<file path="src/rtl/rst_seq_ctrl_if.sv">
// Control/status bundle between the reset sequencer and its environment.
// master drives lock and soft-reset inputs; slave (the sequencer) drives resets and status.
interface rst_seq_ctrl_if #(
  parameter int STAGES = 4
) ();
  logic              vpx_locked;
  logic              soft_rst_req;
  logic [STAGES-1:0] rst_out;
  logic              all_rdy;
  logic [1:0]        seq_state;
  logic [15:0]       lock_loss_cnt;

  modport master (
    output vpx_locked,
    output soft_rst_req,
    input  rst_out,
    input  all_rdy,
    input  seq_state,
    input  lock_loss_cnt
  );

  modport slave (
    input  vpx_locked,
    input  soft_rst_req,
    output rst_out,
    output all_rdy,
    output seq_state,
    output lock_loss_cnt
  );
endinterface

</file>
<file path="src/rtl/rst_seq_ctrl.sv">
// Staged reset sequencer: qualifies vpx_locked, then releases domains in ascending order.
// Lock loss re-asserts all domains SYNC_STAGES+1 edges after the input falls; no backpressure.
module rst_seq_ctrl #(
  parameter int STAGES      = 4,
  parameter int STAGE_DLY   = 1000,
  parameter int LOCK_STABLE = 10000,
  parameter int SYNC_STAGES = 2
) (
  input  logic          clk_100m,
  input  logic          rst,
  rst_seq_ctrl_if.slave bus
);

  localparam int CNT_MAX = (LOCK_STABLE > STAGE_DLY) ? LOCK_STABLE : STAGE_DLY;
  localparam int CW      = $clog2(CNT_MAX + 1);
  localparam int IW      = $clog2(STAGES + 1);

  localparam logic [CW-1:0] STABLE_TC = CW'(LOCK_STABLE - 1);
  localparam logic [CW-1:0] DLY_TC    = CW'(STAGE_DLY - 1);
  localparam logic [IW-1:0] LAST_IDX  = IW'(STAGES - 1);

  typedef enum logic [1:0] {
    S_HOLD    = 2'd0,
    S_RELEASE = 2'd1,
    S_RUN     = 2'd2,
    S_ASSERT  = 2'd3
  } state_t;

  logic [SYNC_STAGES-1:0] sync_q;
  logic                   lock_s;
  state_t                 state_q;
  logic [CW-1:0]          stable_cnt_q;
  logic [CW-1:0]          dly_cnt_q;
  logic [IW-1:0]          idx_q;
  logic [STAGES-1:0]      rst_out_q;
  logic                   all_rdy_q;
  logic [15:0]            lock_loss_cnt_q;
  logic [15:0]            lock_loss_cnt_d;

  assign lock_s          = sync_q[SYNC_STAGES-1];
  assign lock_loss_cnt_d = (lock_loss_cnt_q == 16'hFFFF) ? lock_loss_cnt_q
                                                         : lock_loss_cnt_q + 16'd1;

  always_ff @(posedge clk_100m) begin
    if (rst) begin
      sync_q <= '0;
    end else begin
      sync_q <= {sync_q[SYNC_STAGES-2:0], bus.vpx_locked};
    end
  end

  always_ff @(posedge clk_100m) begin
    if (rst) begin
      state_q         <= S_HOLD;
      stable_cnt_q    <= '0;
      dly_cnt_q       <= '0;
      idx_q           <= '0;
      rst_out_q       <= '1;
      all_rdy_q       <= 1'b0;
      lock_loss_cnt_q <= '0;
    end else begin
      unique case (state_q)
        S_HOLD: begin
          if (!lock_s) begin
            stable_cnt_q <= '0;
          end else if (stable_cnt_q == STABLE_TC) begin
            state_q      <= S_RELEASE;
            stable_cnt_q <= '0;
            dly_cnt_q    <= '0;
            idx_q        <= '0;
          end else begin
            stable_cnt_q <= stable_cnt_q + CW'(1);
          end
        end

        // Lock loss outranks a simultaneous software request.
        S_RELEASE, S_RUN: begin
          if (!lock_s) begin
            state_q         <= S_HOLD;
            rst_out_q       <= '1;
            all_rdy_q       <= 1'b0;
            stable_cnt_q    <= '0;
            lock_loss_cnt_q <= lock_loss_cnt_d;
          end else if (bus.soft_rst_req) begin
            state_q   <= S_ASSERT;
            rst_out_q <= '1;
            all_rdy_q <= 1'b0;
            dly_cnt_q <= '0;
          end else if (state_q == S_RELEASE) begin
            if (dly_cnt_q == DLY_TC) begin
              // Shifting in zeros keeps the released bits contiguous from bit 0.
              dly_cnt_q <= '0;
              rst_out_q <= rst_out_q << 1;
              idx_q     <= idx_q + IW'(1);
              if (idx_q == LAST_IDX) begin
                state_q   <= S_RUN;
                all_rdy_q <= 1'b1;
              end
            end else begin
              dly_cnt_q <= dly_cnt_q + CW'(1);
            end
          end
        end

        S_ASSERT: begin
          if (!lock_s) begin
            state_q         <= S_HOLD;
            stable_cnt_q    <= '0;
            lock_loss_cnt_q <= lock_loss_cnt_d;
          end else if (dly_cnt_q == DLY_TC) begin
            state_q      <= S_HOLD;
            stable_cnt_q <= '0;
          end else begin
            dly_cnt_q <= dly_cnt_q + CW'(1);
          end
        end
      endcase
    end
  end

  assign bus.rst_out       = rst_out_q;
  assign bus.all_rdy       = all_rdy_q;
  assign bus.seq_state     = state_q;
  assign bus.lock_loss_cnt = lock_loss_cnt_q;

endmodule

</file>
<file path="src/flat_wrapper.sv">
// flat-port wrapper written by rule: the top's interface ports become plain ports
module rst_seq_ctrl_flat 
#(
  parameter int STAGES      = 4,
  parameter int STAGE_DLY   = 1000,
  parameter int LOCK_STABLE = 10000,
  parameter int SYNC_STAGES = 2
)
  (clk_100m, rst, bus_vpx_locked, bus_soft_rst_req, bus_rst_out, bus_all_rdy, bus_seq_state, bus_lock_loss_cnt);
  rst_seq_ctrl_if #(.STAGES(STAGES)) bus_i ();
  input  logic clk_100m;
  input  logic rst;
  input wire logic [$bits(bus_i.vpx_locked)-1:0] bus_vpx_locked;
  input wire logic [$bits(bus_i.soft_rst_req)-1:0] bus_soft_rst_req;
  output wire logic [$bits(bus_i.rst_out)-1:0] bus_rst_out;
  output wire logic [$bits(bus_i.all_rdy)-1:0] bus_all_rdy;
  output wire logic [$bits(bus_i.seq_state)-1:0] bus_seq_state;
  output wire logic [$bits(bus_i.lock_loss_cnt)-1:0] bus_lock_loss_cnt;
  assign bus_i.vpx_locked = bus_vpx_locked;
  assign bus_i.soft_rst_req = bus_soft_rst_req;
  assign bus_rst_out = bus_i.rst_out;
  assign bus_all_rdy = bus_i.all_rdy;
  assign bus_seq_state = bus_i.seq_state;
  assign bus_lock_loss_cnt = bus_i.lock_loss_cnt;
  rst_seq_ctrl #(.STAGES(STAGES), .STAGE_DLY(STAGE_DLY), .LOCK_STABLE(LOCK_STABLE), .SYNC_STAGES(SYNC_STAGES)) u_core (.clk_100m(clk_100m), .rst(rst), .bus(bus_i));
endmodule
</file>
<file path="config.mk">
export PLATFORM = asap7
export DESIGN_NAME = rst_seq_ctrl_flat
export DESIGN_NICKNAME = d
export VERILOG_FILES = /design/src/rtl/rst_seq_ctrl_if.sv /design/src/rtl/rst_seq_ctrl.sv /design/src/flat_wrapper.sv
export SDC_FILE = /design/constraint.sdc
export NUM_CORES = 1
export LEC_CHECK = 0
export BUFFER_PORTS_ARGS = -buffer_cell BUFx4_ASAP7_75t_R
export CAP_MARGIN = 20
export CORE_ASPECT_RATIO = 1.1
export CORE_MARGIN = 1
export CORE_UTILIZATION = 27
export CORNER = WC
export DETAILED_ROUTE_END_ITERATION = 10
export PLACE_DENSITY = 0.5
export SLEW_MARGIN = 10
export SYNTH_ARGS = -nofsm -noshare
export SYNTH_HDL_FRONTEND = slang
export SYNTH_SLANG_ARGS = --single-unit
</file>
<file path="constraint.sdc">
# times in ps, capacitances in fF
create_clock -name clk_100m -period 460 [get_ports clk_100m]
set_input_delay 115 -clock clk_100m [delete_from_list [all_inputs] [get_ports clk_100m]]
set_output_delay 115 -clock clk_100m [all_outputs]
set_load 1 [all_outputs]
</file>
==> Word-level counts from Yosys, hierarchy flattened <==
Cells that the tools add are included.
{ "word_totals": {"input_bits": 4, "elab_cells": 90, "register_bits": 56, "out_inout_bits": 23} }
{ "classes": {"bitwise": 2, "mux": 41, "n_eq_ne": 24, "n_reduce_logical": 11, "add_sub_neg": 4} }
{ "ops": {"columns": ["op", "count"], "rows": [
  ["14-bit two-way mux", 13],
  ["14-bit case mux with 3 select lines", 2],
  ["14-bit by 1-bit adder with 14-bit output, second input constant", 2],
  ["2-bit two-way mux", 9],
  ["3-bit two-way mux", 6],
  ["16-bit by 1-bit adder with 16-bit output, second input constant", 1],
  ["16-bit equality test, second input constant", 1],
  ["4-bit two-way mux", 4],
  ["14-bit by 10-bit equality test with 1-bit output, second input constant", 1],
  ["14-bit equality test, second input constant", 1],
  ["2-bit by 1-bit inequality test with 1-bit output, second input constant", 6],
  ["3-bit inequality test, second input constant", 4],
  ["4-bit inequality test, second input constant", 3],
  ["6-bit AND reduction", 2],
  ["7-bit AND reduction", 1],
  ["2-bit inequality test, second input constant", 3],
  ["2-bit case mux with 3 select lines", 1],
  ["3-bit case mux with 2 select lines", 1],
  ["3-bit AND reduction", 2],
  ["1-bit two-way mux", 5],
  ["2-bit equality test, second input constant", 2],
  ["4-bit AND reduction", 1],
  ["3-bit by 1-bit adder with 3-bit output, second input constant", 1],
  ["3-bit by 2-bit equality test with 1-bit output, second input constant", 1],
  ["8 further kinds", 9]
]} }

==> Longest topological paths before layout <==
Gate-level depths: netlist of run 1.
{ "logic_depth": {"word_depth": 7, "mapped_depth": 9} }

==> Worst setup path before layout of run 1 <==
OpenSTA, ideal clock, no wires.
{ "synth_timing": {"kind": "register to register", "startpoint": "reg u_core.stable_cnt_q[0]", "endpoint": "reg u_core.dly_cnt_q[1]", "t_required_ps": 451.8, "path_buffers": 2, "stages_incl_launch_ff": 9, "setup_time_ps": 8.2, "t_arrival_ps": 508.6, "setup_slack_ps": -56.8, "cell_sequence": "DFFHQNx1 > OR4x1 > OR5x1 > OA21x2 > OR3x1 > BUFx6f > AO21x1 > AO32x1 > BUFx3"} }
{ "synth_between": {"elab_chain_len": 3} }
{ "synth_rtl": {"columns": ["item", "line", "text"], "rows": [
  ["start, declared", "rst_seq_ctrl.sv:32", "logic [CW-1:0] stable_cnt_q;"],
  ["start signal, assigned", "rst_seq_ctrl.sv:72", "stable_cnt_q <= stable_cnt_q + CW'(1);"],
  ["14-bit equality test", "rst_seq_ctrl.sv:66", "end else if (stable_cnt_q == STABLE_TC) begin"],
  ["2-bit by 1-bit inequality test with 1-bit output (no line)", null, null],
  ["6-bit AND reduction (no line)", null, null],
  ["end signal, assigned", "rst_seq_ctrl.sv:100", "dly_cnt_q <= dly_cnt_q + CW'(1);"],
  ["end signal, assigned", "rst_seq_ctrl.sv:114", "dly_cnt_q <= dly_cnt_q + CW'(1);"],
  ["end, declared", "rst_seq_ctrl.sv:33", "logic [CW-1:0] dly_cnt_q;"]
]} }
Every way passes these cells.
A chain may end at the register's enable or synchronous reset.

==> Final worst setup path of run 1 <==
{ "layout_timing": {"startpoint": "reg u_core.stable_cnt_q[3]", "endpoint": "reg u_core.dly_cnt_q[7]"} }
The elaborated chain is that of the path after synthesis.

==> flow_summary.yaml, run 1 <==
final_layout:
  final_cell_mix: "60 x BUFx2, 56 x DFFHQNx1, 43 x INVx1"
  layout-drive-gt1-share_pct: 38.3
  stdcell_area_sq_um: 52.8
  layout_commonest_cell: "BUFx2"
  final_core_utilization_pct: 34.2
  final_nets: 429
  syn2layout_area_growth_pct: 23.6
  antenna_cells: 0
clock_tree:
  cts.sinks: 56
  cts_tree: "done"
  cts.clk_slew.worst_paths_ps: 45
  numCtsBuffers: 5
  clk_latency_ps: 89
  clk_path_buf_depth: 2
  cts_htree_levels: 2
  hold_buffers: 0
  clockRootBuffer: "BUFx4"
routing:
  num_vias: 3157
  drc: 0
  viasPerCell: 6.05
  routed_wl_microns: 807
  ant_nets: 0
  post_drt_wl_per_cell_microns: 1.55
  firstDrtPassIters: 4
  drt_iter0_drc: 67
min_path:
  hp-start: "rst"
  hp-class: "in -> reg"
global_routing:
  grt_max_degree: 19
  grt-ovfl-total: 0
  grt_use_total_pct: 4.84
  grt_pass1_vias: 3086
  grt_pass1_wl_mm: 1.33
worst_setup_path:
  worst_path_max_delay_cell: "DFFHQNx1"
  critPathTopFamily: "simple AND/OR/NAND/NOR gates"
  crit_start: "u_core.stable_cnt_q[3]$_SDFFE_PP0P_"
  crit_path_cell_trace: "OR4x1, OR5x1, OA21x2, OR5x1, XOR2x2, AND2x2"
  path_max_fanout: 5
  critPathRequiredTime_ps: 531
  crit_type: "reg -> reg"
  start_kind: "flop"
  cpPeakStageDelay_ps: 88
  cp_common_cell: "OR5x1"
  crit_buf_inv: 0
  cp.arrival_ps: 535
  cp-end-kind: "flop"
  reg2reg_from: "u_core.stable_cnt_q[3]$_SDFFE_PP0P_"
place:
  pre_cts_ws_ps: -2.62
  hpwlAfterDp_microns: 622
  io_buffers: 26
  gp_congestion: 0.529
  dpl_cell_area_sq_um: 51.1
sta:
  timing.final.crit_share_pct: 101
  skew_ps: 5.88
  min_period_ps: 465
  worst_slack_ps: -4.67
  achievable-frequency_ghz: 2.15
  grt_setup_unrepaired: "yes"
  relSlewSlack_pct: 68.2
  drv_slew: 0
  setup_viol: 1
  hold_viol_final: 0
  tightestPinTransition_ps: 102
synthesis:
  synth-seq-cells: 56
  netlist_area_sq_um: 42.7
  yosys_warnings: 1
  synth.area.top_cells: "DFFHQNx1 38%, OAI21x1 5.7%, AND3x1 4.9%, OR4x1 4.5%, NAND2x1 4.5%"
  synthCells: 348
  synth_top_area_share_pct: 38.2
  yosysUniqueCellTypes: 27
  yosysSeqAreaShare_pct: 38.2
  synth_area_leader_cell: "DFFHQNx1"
  syn_nets: 352
  post_synth.cell_area_avg_sq_um: 0.123
die:
  die_width_microns: 14.0
  initial_core_util_pct: 27.6
  die-area_sq_um: 213
  fp-row-count: 48
  io_pins: 27
  die_h_microns: 15.2
  placeableCoreArea_sq_um: 155
run_status:
  violations: "setup timing"
  status: "finished, violations left"
power_and_ir_drop:
  leakage_nw: 771
  irDropWorstVdd_uv: 1300
  power_per_cell_area_mw_per_mm2: 3640
job:
  drv_cap: 0
layout make-up:
type | count | area [sq um]
Clock buffer | 8 | 1.14
Fill cell | 757 | 102
Inverter | 43 | 1.88
Multi-Input combinational cell | 225 | 22.7
Sequential cell | 56 | 16.3
Tap cell | 96 | 2.80
Timing Repair Buffer | 94 | 7.98
cell families (layout without fill, tap and decap cells):
logic type / count (synthesis) / in the layout / synth area share, %
compound gates: 70 / 70 / 18.0
xor+xnor: 7 / 7 / 2.63
fa+ha+maj: 1 / 1 / 0.307
buf+inv: 67 / 145 / 8.87
flops: 56 / 56 / 38.2
simple gates: 147 / 147 / 32.0
where the power goes:
| group | internal [mW] | switching [mW] | total, mW |
|---|---|---|---|
| sequential | 0.113 | 0.000206 | 0.113 |
| clock | 0.0372 | 0.0364 | 0.0737 |
| combinational | 0.00197 | 0.00324 | 0.00582 |
through the flow:
step	hold WS (ps)	power (mW)	instances	setup TNS [ps]
after floorplan	71.7	0.122	348	-539
after global placement	72.2	0.124	508	-0.120
after detailed placement	72.0	0.124	508	-2.62
after CTS	48.0	0.194	517	-11.6
after global routing	45.2	0.198	522	-88.8
final	50.7	0.192	522	-4.67
per-layer routing:
metal / vias up / wire length [microns] / global-route usage (%)
M1: 1350 / - / -
M3: 99 / 386 / 9.42
M6: 0 / 0 / 0
M4: 16 / 56 / 2.36
M2: 1692 / 347 / 10.5
M5: 0 / 17 / 1.35
M7: - / 0 / 0
registers in the layout (all words and copies together) (netlist names):
name,flops
u_core.bus.all_rdy,1
u_core.dly_cnt_q,14
u_core.bus.rst_out,4
u_core.stable_cnt_q,14
u_core.bus.lock_loss_cnt,16
u_core.bus.seq_state,2
u_core.sync_q,2
u_core.idx_q,3
Yosys cell counts (all sizes together):
cell type	number
BUF	24
NOR3	1
OAI21	21
AND4	4
XNOR2	4
OR4	19
AND3	24
NAND3	1
OR3	22
AO32	4
NOR2	12
AND2	16
AOI21	8
DFFHQN	56
MAJ	1
OR2	15
OR5	11
OA21	11
OA211	9
AO21	14
AOI211	1
XOR2	3
AO221	2
NAND2	22
INV	43
worst paths after layout:
path	to	slack, ps	cells after the start
hold / removal	u_core.bus.lock_loss_cnt[15]$_SDFFE_PP0P_	51	2
setup / recovery	u_core.dly_cnt_q[7]$_SDFFE_PP0P_	-5	6
hold reg to reg	u_core.sync_q[1]$_SDFF_PP0_	72	1
setup reg to reg	u_core.dly_cnt_q[7]$_SDFFE_PP0P_	-5	6
timing repair:
item / in CTS / in global routing
pin swaps: 5 / 6
setup buffers: 1 / 5
endpoints found under the setup margin: 7 / 23
gates resized for setup: 2 / 4
Note: power is estimated with default switching activity, not from simulation.
==> run 2, diff against run 1 <==
--- a/config.mk
+++ b/config.mk
@@ -13,7 +13,7 @@
 export CORNER = WC
 export DETAILED_ROUTE_END_ITERATION = 10
 export PLACE_DENSITY = 0.5
-export SLEW_MARGIN = 10
+export SLEW_MARGIN = 5
 export SYNTH_ARGS = -nofsm -noshare
 export SYNTH_HDL_FRONTEND = slang
 export SYNTH_SLANG_ARGS = --single-unit
==> constraint.sdc (replaced) <==
# times in ps, capacitances in fF
create_clock -name clk_100m -period 460 [get_ports clk_100m]
set_input_delay 115 -clock clk_100m [delete_from_list [all_inputs] [get_ports clk_100m]]
set_output_delay 115 -clock clk_100m [all_outputs]
set_load 10 [all_outputs]
==> flow_summary.yaml, run 2 (synthesis results as in run 1) <==
min_path:
  hold_depth: 2
  hp-start: "rst"
  hold-path-endpoint: "u_core.bus.lock_loss_cnt[15]$_SDFFE_PP0P_"
  hp-class: "in -> reg"
run_status:
  violations: "setup timing"
  status: "finished, violations left"
worst_setup_path:
  critPathRequiredTime_ps: 529
  crit_path_cell_trace: "OR4x1, OR5x1, OA21x2, OR5x1, XOR2x2, AND2x2"
  path_max_fanout: 5
  start_kind: "flop"
  r2r_slack_ps: -3
  worst_path_max_delay_cell: "DFFHQNx1"
  crit_type: "reg -> reg"
  cp-end-kind: "flop"
  reg2reg_from: "u_core.stable_cnt_q[0]$_SDFFE_PP0P_"
  reg2reg_to: "u_core.dly_cnt_q[7]$_SDFFE_PP0P_"
  cp_common_cell: "OR5x1"
  cp.arrival_ps: 531
  reg2reg_depth: 6
  cpPeakStageDelay_ps: 90
routing:
  drc: 0
  drt_iter0_drc: 51
  post_drt_wl_per_cell_microns: 1.56
  firstDrtPassIters: 4
  viasPerCell: 6.08
  routed_wl_microns: 820
  num_vias: 3188
  ant_nets: 0
place:
  hpwlAfterDp_microns: 627
  io_buffers: 26
  pre_cts_ws_ps: -9.83
  gp_congestion: 0.542
  dpl_cell_area_sq_um: 51.0
  dp.cells: 509
clock_tree:
  cts.clk_slew.worst_paths_ps: 46
  cts_tree: "done"
  clockRootBuffer: "BUFx4"
  cts_htree_levels: 2
  cts.sinks: 56
  clk_path_buf_depth: 2
  clk_latency_ps: 88
  hold_buffers: 0
  numCtsBuffers: 5
sta:
  grt_setup_unrepaired: "yes"
  skew_ps: 5.98
  relSlewSlack_pct: 59.1
  hold_viol_final: 0
  timing.hold.ws_ps: 49.4
  worst_slack_ps: -2.62
  setup_viol: 1
  timing.final.crit_share_pct: 101
  drv_slew: 0
  achievable-frequency_ghz: 2.16
  tightestPinTransition_ps: 131
  min_period_ps: 463
job:
  drv_cap: 0
final_layout:
  syn2layout_area_growth_pct: 22.6
  antenna_cells: 0
  layout-drive-gt1-share_pct: 39.3
  largest_reg_flops: 16
  final_nets: 432
  stdcell_area_sq_um: 52.4
  layout_commonest_cell: "BUFx2"
  fin_cells: 524
  multi_input_area_sq_um: 22.7
  seq_area_sq_um: 16.3
  final_cell_mix: "64 x BUFx2, 55 x DFFHQNx1, 42 x INVx1"
  fill_cells: 746
global_routing:
  grt_pass1_vias: 3052
  use_m3_pct: 9.61
  grt-ovfl-total: 0
  m2_usage_pct: 10.9
  grt_max_degree: 17
  grt_use_total_pct: 4.91
  grt_use_m4_pct: 1.72
  grt_pass1_wl_mm: 1.35
  busiest_layer: "M2"
power_and_ir_drop:
  irDropWorstVdd_uv: 1150
  power_per_cell_area_mw_per_mm2: 3290
  leakage_nw: 757
  power.total_uw: 172
die:
  placeableCoreArea_sq_um: 155
  die_h_microns: 15.2
  io_pins: 27
  die_width_microns: 14.0
  initial_core_util_pct: 27.6
  fp-row-count: 48
  die-area_sq_um: 213
==> run 2: cell types whose count changed in the layout (fill, tap and decap cells not counted), sizes merged <==
cell,previous run,this run
INV,43,45
==> run 2: through the flow <==
step	util, %	TNS, ps
2_1_floorplan	-	-528
5_1_grt	33.9	-82.1
6_report	33.9	-2.62
4_1_cts	33.6	0
3_3_place_gp	33.0	-4.23
3_5_place_dp	33.0	-22.5
==> run 2: how the worst max path moves through the flow <==
stage                                              startpoint                             endpoint  slack [ps]  cells past startpoint
after floorplan           u_core.stable_cnt_q[0]$_SDFFE_PP0P_     u_core.dly_cnt_q[1]$_SDFFE_PP0P_         -49                      8
after global placement    u_core.stable_cnt_q[2]$_SDFFE_PP0P_     u_core.dly_cnt_q[7]$_SDFFE_PP0P_          -4                      6
after detailed placement  u_core.stable_cnt_q[2]$_SDFFE_PP0P_     u_core.dly_cnt_q[7]$_SDFFE_PP0P_         -10                      6
after CTS                 u_core.stable_cnt_q[3]$_SDFFE_PP0P_    u_core.dly_cnt_q[12]$_SDFFE_PP0P_         0.7                      7
after global routing         u_core.dly_cnt_q[6]$_SDFFE_PP0P_  u_core.stable_cnt_q[3]$_SDFFE_PP0P_         -10                      7
final                     u_core.stable_cnt_q[0]$_SDFFE_PP0P_     u_core.dly_cnt_q[7]$_SDFFE_PP0P_          -3                      6
==> run 2: metal layers <==
layer | part of all wire (%) | vias up | wire [microns]
M2 | 45 | 1715 | 368
M1 | - | 1355 | -
M3 | 47 | 100 | 388
M6 | 0 | 0 | 0
M4 | 5.0 | 18 | 41
M5 | 2.6 | 0 | 21
M7 | 0 | - | 0
==> run 2: where the power goes <==
| group | switching [mW] | internal, mW | total [mW] |
|---|---|---|---|
| logic | 0.00336 | 0.00202 | 0.00599 |
| clock network | 0.0363 | 0.0171 | 0.0533 |
| registers | 0.000124 | 0.113 | 0.113 |
| total | 0.0398 | 0.132 | 0.172 |
==> run 2: repair_timing <==
| item | CTS | global route |
|---|---|---|
| endpoints found under the setup margin | 12 | 23 |
| setup buffers | 3 | 5 |
| pin swaps | 1 | 10 |
| hold endpoints to repair | 0 | 0 |
| gates resized for setup | 1 | 6 |
==> run 2: worst max-delay path: cells and delay by family (launching register included) <==
kind,cells,cell delay [ps]
AND/OR/NAND/NOR,4,247
AO/OA/AOI/OAI,1,50
XOR/XNOR,1,56
flip-flops,1,90
==> run 2: final cells by class <==
cell class / instances / area share [%]
clock inverter: 2 / 0.278
sequential: 56 / 31.2
clock buffer: 5 / 0.974
timing repair buffer: 97 / 15.4
multi-input combinational: 225 / 43.3
tap: 96 / 5.34
inverter: 43 / 3.62
